--- config.mk ---
export PLATFORM = ihp-sg13g2
export DESIGN_NAME = serial_adder
export DESIGN_NICKNAME = d
export VERILOG_FILES = /design/src/rtl/adder_pkg.sv /design/src/rtl/serial_adder_fa1.sv /design/src/rtl/serial_adder.sv
export SDC_FILE = /design/constraint.sdc
export NUM_CORES = 1
export LEC_CHECK = 0
export CORE_MARGIN = 20
export CORE_UTILIZATION = 61
export DETAILED_ROUTE_END_ITERATION = 8
export DONT_BUFFER_PORTS = 1
export PLACE_DENSITY = 0.84
export SLEW_MARGIN = 20
export SYNTH_ARGS = -nofsm -noshare
export SYNTH_HDL_FRONTEND = slang
export SYNTH_SLANG_ARGS = --single-unit
--- constraint.sdc ---
create_clock -name clk -period 1.45 [get_ports clk]
set_clock_uncertainty 0.05 [all_clocks]
set_input_delay 0.3625 -clock clk [delete_from_list [all_inputs] [get_ports clk]]
set_output_delay 0.3625 -clock clk [all_outputs]
set_load 0.05 [all_outputs]
--- src/rtl/adder_pkg.sv ---
// Shared types and helpers for the bit-serial adder.
package adder_pkg;

  typedef enum logic [1:0] {
    IDLE = 2'd0,
    RUN  = 2'd1,
    DONE = 2'd2
  } state_t;

  // Chunk counter width; never below 1 so a single-chunk build still has a counter.
  function automatic int cnt_width(input int width, input int bpc);
    int w;
    w = $clog2(width / bpc);
    return (w < 1) ? 1 : w;
  endfunction

endpackage

--- src/rtl/serial_adder_fa1.sv ---
// 1-bit full adder cell, purely combinational.
module FA1 (
  input  logic A,
  input  logic B,
  input  logic Cin,
  output logic S,
  output logic Cout
);

  assign S    = A ^ B ^ Cin;
  assign Cout = (A & B) | (Cin & (A ^ B));

endmodule

--- src/rtl/serial_adder.sv ---
// Bit-serial add/subtract, BPC bits per clock; result after WIDTH/BPC RUN cycles.
// start is only sampled when not busy; S/Cout/OVF hold until the next accept.
module serial_adder
  import adder_pkg::*;
#(
  parameter int WIDTH = 8,
  parameter int BPC   = 1
) (
  input  logic             clk,
  input  logic             rst_n,
  input  logic             start,
  input  logic             SUB,
  input  logic [WIDTH-1:0] A,
  input  logic [WIDTH-1:0] B,
  input  logic             Cin,
  output logic             busy,
  output logic             done,
  output logic [WIDTH-1:0] S,
  output logic             Cout,
  output logic             OVF
);

  localparam int N  = WIDTH / BPC;
  localparam int CW = cnt_width(WIDTH, BPC);

  if (BPC < 1 || WIDTH < 2 || (WIDTH % BPC) != 0) begin : g_bad_param
    $error("serial_adder: WIDTH must be >= 2 and a multiple of BPC");
  end

  state_t           state_q;
  logic [CW-1:0]    cnt_q;
  logic             carry_q;
  logic [WIDTH-1:0] a_q, b_q, sh_q;
  logic [WIDTH-1:0] a_d, b_d, sh_d;
  logic [WIDTH-1:0] s_q;
  logic             cout_q, ovf_q, busy_q, done_q;

  logic [BPC:0]     c;
  logic [BPC-1:0]   sum;
  logic [WIDTH-1:0] sum_ext;
  logic             last;

  assign c[0] = carry_q;

  for (genvar i = 0; i < BPC; i++) begin : g_fa
    FA1 u_fa (
      .A   (a_q[i]),
      .B   (b_q[i]),
      .Cin (c[i]),
      .S   (sum[i]),
      .Cout(c[i+1])
    );
  end

  // Operands drain from the bottom; results enter the working register from the top.
  assign sum_ext = WIDTH'(sum);
  assign a_d     = a_q >> BPC;
  assign b_d     = b_q >> BPC;
  assign sh_d    = (sh_q >> BPC) | (sum_ext << (WIDTH - BPC));
  assign last    = (cnt_q == CW'(N - 1));

  always_ff @(posedge clk) begin
    if (!rst_n) begin
      state_q <= IDLE;
      cnt_q   <= '0;
      carry_q <= 1'b0;
      a_q     <= '0;
      b_q     <= '0;
      sh_q    <= '0;
      s_q     <= '0;
      cout_q  <= 1'b0;
      ovf_q   <= 1'b0;
      busy_q  <= 1'b0;
      done_q  <= 1'b0;
    end else begin
      case (state_q)
        IDLE, DONE: begin
          done_q <= 1'b0;
          if (start) begin
            // Subtract is A + ~B + 1: invert B once at capture, force carry-in.
            a_q     <= A;
            b_q     <= SUB ? ~B : B;
            carry_q <= SUB | Cin;
            cnt_q   <= '0;
            busy_q  <= 1'b1;
            state_q <= RUN;
          end else begin
            state_q <= IDLE;
          end
        end
        RUN: begin
          a_q     <= a_d;
          b_q     <= b_d;
          sh_q    <= sh_d;
          carry_q <= c[BPC];
          cnt_q   <= cnt_q + CW'(1);
          if (last) begin
            s_q     <= sh_d;
            cout_q  <= c[BPC];
            ovf_q   <= c[BPC] ^ c[BPC-1];
            busy_q  <= 1'b0;
            done_q  <= 1'b1;
            state_q <= DONE;
          end
        end
        default: begin
          busy_q  <= 1'b0;
          done_q  <= 1'b0;
          state_q <= IDLE;
        end
      endcase
    end
  end

  assign busy = busy_q;
  assign done = done_q;
  assign S    = s_q;
  assign Cout = cout_q;
  assign OVF  = ovf_q;

endmodule

==> flow_summary.ini, run 1 <==
[logic_synthesis]
yosysUniqueCellTypes = 22
mappedNetlistArea_sq_mm = 0.003495
synthDominantCellAreaShare_pct = 57.49
dominantRegCellSynth = sg13g2_dfrbpq_1
yosys.cell_count.top_type = sg13g2_dfrbpq_1
ys_seq_elements = 41
yosysWarningCount = 1
synth_cells = 202
synth_common_cells = sg13g2_dfrbpq_1 (41), sg13g2_nand2_1 (39), sg13g2_a21oi_1 (36)
synth.largest_area_cell = sg13g2_dfrbpq_1
ys_top_cells_by_area = sg13g2_dfrbpq_1 (57%), sg13g2_a21oi_1 (9.3%), sg13g2_nand2_1 (8.1%)
ys_seq_area_share_pct = 57.49
average_cell_area_after_synthesis_sq_um = 17.30

[sta]
hold_viol = 0
max_slew.worst_pin.slew_ns = 0.2690
max_freq_mhz = 828.3
final-setup-viol-count = 0
rsz0062_at_grt = false
period_share_pct = 83.26
final_max_slew_viols = 0
worst_slack_ns = 0.2427
fanout_violations = 0
hold-worst-slack_ns = 0.1872
setup_total_negative_slack_ns = 0
final.min_clock_period_ns = 1.207
timing.max_slew.rel_slack_pct = 89.27

[placed_design]
post-dp-hpwl_microns = 4284
finalWeightedCongestion = 0.4888
port-buffer-count = 0
dp_slack_ns = 0.2659

[critical_path]
endpoint_kind = flip-flop
critical_path_start_end_classification = flip-flop to flip-flop
critPathMaxStageDelay_ns = 0.25
cp_top_family = simple AND/OR/NAND/NOR gates
timing.critical_path.required_ns = 1.49
crit_buf_inv = 1
critical-path-slowest-cell = sg13g2_nand3_1
crit_path_cell_trace = nand3_1 > nor2_2 > buf_1 > nand2_1 > a21oi_1
reg2reg_slack_ns = 0.24
worst_ep_arrival_time_ns = 1.25
worst_setup_start_kind = flip-flop
crit_path_max_fanout = 6

[power_and_ir_drop]
switching_part_of_the_total_power_pct = 16.55
p_int_mw = 1.871
p_switching_mw = 0.3712
seq_power_share_pct = 71.7
powerDensity_mw_per_mm2 = 569.2
leakage_nw = 109.7
vdd_drop_max_mv = 6.538
clockPowerShare_pct = 22.3
comb_pwr_share_pct = 6.0

[cts]
hold_buf_count_cts = 0
cts.sinks = 41
worstSkewPairLatency_ns = 0.23
number_of_buffers_on_the_longest_clock_path = 2
numCtsBuffers = 9
cts.htree.levels = 3
post_cts_resized = 0
clk_pin_slew_worst_paths_ns = 0.04
ctsRootBufferMaster = sg13g2_buf_4
post_cts.repair.setup_buffers = 0
cts_tree = built

[route]
route.vias.total = 1450
drt-metal2-wl_microns = 3228
first_iter_violations = 60
detail_route.wl_per_cell_microns = 21.58
drt-vias-per-instance = 5.556
drt-pass1-iter-count = 4
dr_wl_metal3_microns = 2328
metal4_wirelength_microns = 76
route.final.wire_length_microns = 5633
drc = 0
top_layer_in_use = Metal4
ant_nets = 0

[floorplanning]
die_h_microns = 115.7
floorplan.io_pins = 33
coreArea_sq_mm = 0.005412
tapCellCount = 0
starting_density_pct = 64.57
floorplan.rows = 19
die_area_sq_mm = 0.01338
die_width_microns = 115.7

[final_layout]
finalCoreUtilization_pct = 72.78
fraction_of_final_layout_cells_sized_beyond_drive_strength_1_pct = 4.598
nFillCells = 240
areaGrowthSynthToFinish_pct = 12.72
multi_input_gate_area_sq_mm = 0.001315
antenna-diode-count = 0
fin_nets = 277
ff_latch_area_sq_mm = 0.002009

[run]
maxCapViolCount = 0

[global_route]
grt_first_pass_wirelength_microns = 9309
grt_util_all_layers_pct = 6.249
grt_pass1_vias = 1553
grt_remaining_overflow = 0
antenna_found_initial = 0
maximum_number_of_pins_on_one_net_before_global_route_repair = 10

[status]
status = complete, no violations

[min_path]
holdCritPathClass = primary input to flip-flop
==> sequential cells by signal, summed over array words and instances, names as in the netlist <==
register,cells
Cout,1
busy,1
sh_q,7
carry_q,1
OVF,1
a_q,8
cnt_q,3
done,1
state_q,2
b_q,8
S,8
==> path summary, 6_finish.rpt <==
| kind | from | endpoint | cells past startpoint |
|---|---|---|---|
| worst min register to register | a_q[4] | a_q[4] | 2 |
| worst min-delay path | rst_n | done | 2 |
| worst max-delay path | cnt_q[0] | Cout | 5 |
| worst max register to register | cnt_q[0] | Cout | 5 |
==> metrics by stage <==
stage,power [mW],instances,instance area (sq um)
finish,2.242,261,3939
global route,2.321,261,3939
CTS,2.253,261,3939
detailed placement,1.759,245,3770
global placement,1.753,245,3770
floorplan,1.736,242,3785
==> cells in the final DEF, fill, tap and decap left out, drive strengths merged <==
master	netlist	routed
a21oi	36	36
a221oi	1	1
a22oi	17	17
and3	1	1
buf	15	27
dfrbpq	41	41
inv	3	10
nand2	39	39
nand2b	3	3
nand3	2	2
nand3b	3	3
nor2	11	11
nor2b	2	2
nor3	1	1
o21ai	15	15
tiehi	1	41
xnor2	2	2
xor2	9	9
==> kinds of logic (layout without fill, tap and decap cells) <==
group	after synthesis	count (layout)	share of synthesized area, %
compound gates	69	69	18.94
buf+inv	18	37	4.674
simple gates	62	62	14.13
xor+xnor	11	11	4.570
flops	41	41	57.49
other cells	1	41	0.2077
==> metal layers <==
metal   up-vias  GRT usage (%)
Metal1      800              -
Metal2      637          17.25
Metal3       13          8.863
Metal4        0              0
Metal5        -              0
==> layout make-up <==
cell class / instances / share of cell area [%]
flip-flops and latches: 41 / 50.99
multi-input cells: 142 / 33.39
tie cells: 41 / 7.554
repair buffers: 18 / 3.363
clock buffers: 9 / 3.316
clock inverters: 7 / 0.9673
inverters: 3 / 0.4146
==> power by group through the flow <==
| stage | Combinational [mW] | Clock (mW) | Sequential [mW] |
|---|---|---|---|
| floorplan | 0.117 | 0 | 1.62 |
| global placement | 0.128 | 0 | 1.62 |
| detailed placement | 0.132 | 0 | 1.63 |
| CTS | 0.132 | 0.514 | 1.61 |
| global route | 0.154 | 0.557 | 1.61 |
| finish | 0.135 | 0.500 | 1.61 |
Power figures use the tool's default switching activity.
==> inputs of run 2 (changes only) <==
--- a/config.mk
+++ b/config.mk
@@ -6,10 +6,10 @@
 export NUM_CORES = 1
 export LEC_CHECK = 0
 export CORE_MARGIN = 20
-export CORE_UTILIZATION = 61
+export CORE_UTILIZATION = 55
 export DETAILED_ROUTE_END_ITERATION = 8
 export DONT_BUFFER_PORTS = 1
-export PLACE_DENSITY = 0.84
+export PLACE_DENSITY = 0.8
 export SLEW_MARGIN = 20
 export SYNTH_ARGS = -nofsm -noshare
 export SYNTH_HDL_FRONTEND = slang
==> constraint.sdc (replaced) <==
create_clock -name clk -period 1.1 [get_ports clk]
set_clock_uncertainty 0.05 [all_clocks]
set_input_delay 0.275 -clock clk [delete_from_list [all_inputs] [get_ports clk]]
set_output_delay 0.275 -clock clk [all_outputs]
set_load 0.05 [all_outputs]
==> run 2 against run 1 <==
Compared with the run above: total power rose by 32%; clock power rose by 32%; maximum frequency rose by 22%; final area rose by 1.7%; critical path depth fell by 1; count of clock-buffer cells in the layout did not move; critical endpoint is now S[1]; core utilization fell by 5.9 points; global-route usage fell by 0.30 points; die area rose by 7.1%; sequential cell count did not move; first-iteration DRC count fell by 30%; non-clock buffer count rose by 3.
==> flow_summary.ini, run 2 (synthesis gave the netlist of run 1 again) <==
[status]
status = complete, no violations

[sta]
final-setup-viol-count = 0
setup_total_negative_slack_ns = 0
fanout_violations = 0
rsz0062_at_grt = false
period_share_pct = 89.94
max_slew.worst_pin.slew_ns = 0.2599
final.min_clock_period_ns = 0.9894
timing.max_slew.rel_slack_pct = 89.64
final_max_slew_viols = 0
max_freq_mhz = 1011
hold_viol = 0

[critical_path]
reg2reg_slack_ns = 0.11
reg2reg_depth = 4
crit_path_cell_trace = nand2b_1 > buf_1 > o21ai_1 > a21oi_1
critical_path_start_end_classification = flip-flop to flip-flop
crit_buf_inv = 1
worst_setup_start_kind = flip-flop
worstReg2RegEnd = S[1]
cp_top_family = flip-flops
endpoint_kind = flip-flop
critical-path-slowest-cell = sg13g2_dfrbpq_1
worst_ep_arrival_time_ns = 1.05
crit_path_max_fanout = 8
critPathMaxStageDelay_ns = 0.22
regToRegStartpoint = state_q[0]
timing.critical_path.required_ns = 1.16

[cts]
cts_tree = built
cts.sinks = 41
number_of_buffers_on_the_longest_clock_path = 2
cts.htree.levels = 3
worstSkewPairLatency_ns = 0.23
numCtsBuffers = 9
ctsRootBufferMaster = sg13g2_buf_4
clk_pin_slew_worst_paths_ns = 0.04

[global_route]
maximum_number_of_pins_on_one_net_before_global_route_repair = 10
grt_first_pass_wirelength_microns = 9338
antenna_found_initial = 0
grt_pass1_vias = 1558
grt_util_all_layers_pct = 5.945
grt_remaining_overflow = 0

[placed_design]
port-buffer-count = 0
detailed_place.area_sq_mm = 0.003832
post-dp-hpwl_microns = 4340
dpl.cell_count = 248
finalWeightedCongestion = 0.4761

[route]
dr_wl_metal3_microns = 2297
first_iter_violations = 42
detail_route.wl_per_cell_microns = 21.56
top_layer_in_use = Metal4
metal4_wirelength_microns = 47
route.vias.total = 1480
ant_nets = 0
route.final.wire_length_microns = 5692
drt-vias-per-instance = 5.606
drc = 0
drt-metal2-wl_microns = 3346
drt-pass1-iter-count = 4

[floorplanning]
floorplan.rows = 20
floorplan.io_pins = 33
die_h_microns = 119.7
starting_density_pct = 58.36
die_width_microns = 119.7
die_area_sq_mm = 0.01433
tapCellCount = 0
coreArea_sq_mm = 0.005988

[min_path]
hp-start = rst_n
whs_path_depth = 2
holdCritPathClass = primary input to flip-flop
min_to = done

[power_and_ir_drop]
leakage_nw = 136.6
powerDensity_mw_per_mm2 = 741.0
vdd_drop_max_mv = 5.050

[final_layout]
final_area_sq_mm = 0.004004
fraction_of_final_layout_cells_sized_beyond_drive_strength_1_pct = 7.197
nFillCells = 316
final_non_filler_cell_total = 264
areaGrowthSynthToFinish_pct = 14.59
fin_nets = 280
ff_latch_area_sq_mm = 0.002009
layout_common_cells = sg13g2_dfrbpq_1 (41), sg13g2_tiehi (41), sg13g2_nand2_1 (39)
multi_input_gate_area_sq_mm = 0.001319
antenna-diode-count = 0

[run]
maxCapViolCount = 0
## run 2: area by class of cell
cell class | instances | area share [%]
Sequential cell | 41 | 50.16
Multi-Input combinational cell | 142 | 32.94
Tie cell | 41 | 7.431
Timing Repair Buffer | 21 | 4.848
Clock buffer | 9 | 3.262
Clock inverter | 7 | 0.9515
Inverter | 3 | 0.4078
## run 2: power breakdown
part / switching, mW / internal (mW)
clock network: 0.340 / 0.319
registers: 0.0340 / 2.08
logic: 0.116 / 0.0741
total: 0.489 / 2.48
## run 2: per-stage QoR
step,setup slack (ns),utilization (%),hold slack (ns),power (mW)
after floorplan,0.1147,-,0.2233,2.289
after global placement,0.1195,64.00,0.2328,2.324
after CTS,0.08440,66.82,0.09882,2.981
after detailed placement,0.1092,64.00,0.2377,2.329
after global routing,0.007446,66.88,0.09038,3.075
final,0.1106,66.88,0.1043,2.967
## run 2: how the worst max path moves through the flow
stage	startpoint	cells past startpoint	to	slack, ns
after floorplan	start	6	a_q[0]	0.11
after global placement	state_q[0]	5	b_q[0]	0.12
after detailed placement	state_q[0]	5	b_q[0]	0.11
after CTS	state_q[0]	5	b_q[0]	0.08
after global routing	cnt_q[0]	5	S[7]	0.007
final	state_q[0]	4	S[1]	0.11
## run 2: what timing repair did
action / 4_1_cts / 5_1_grt
resized for setup: 0 / 1
hold buffers: 0 / 0
setup endpoints to repair: 0 / 7
setup buffers: 0 / 0
## run 2: per-layer routing
| metal | GRT usage (%) | vias to the layer above |
|---|---|---|
| Metal1 | - | 805 |
| Metal2 | 16.26 | 659 |
| Metal3 | 8.527 | 16 |
| Metal4 | 0 | 0 |
| Metal5 | 0 | - |
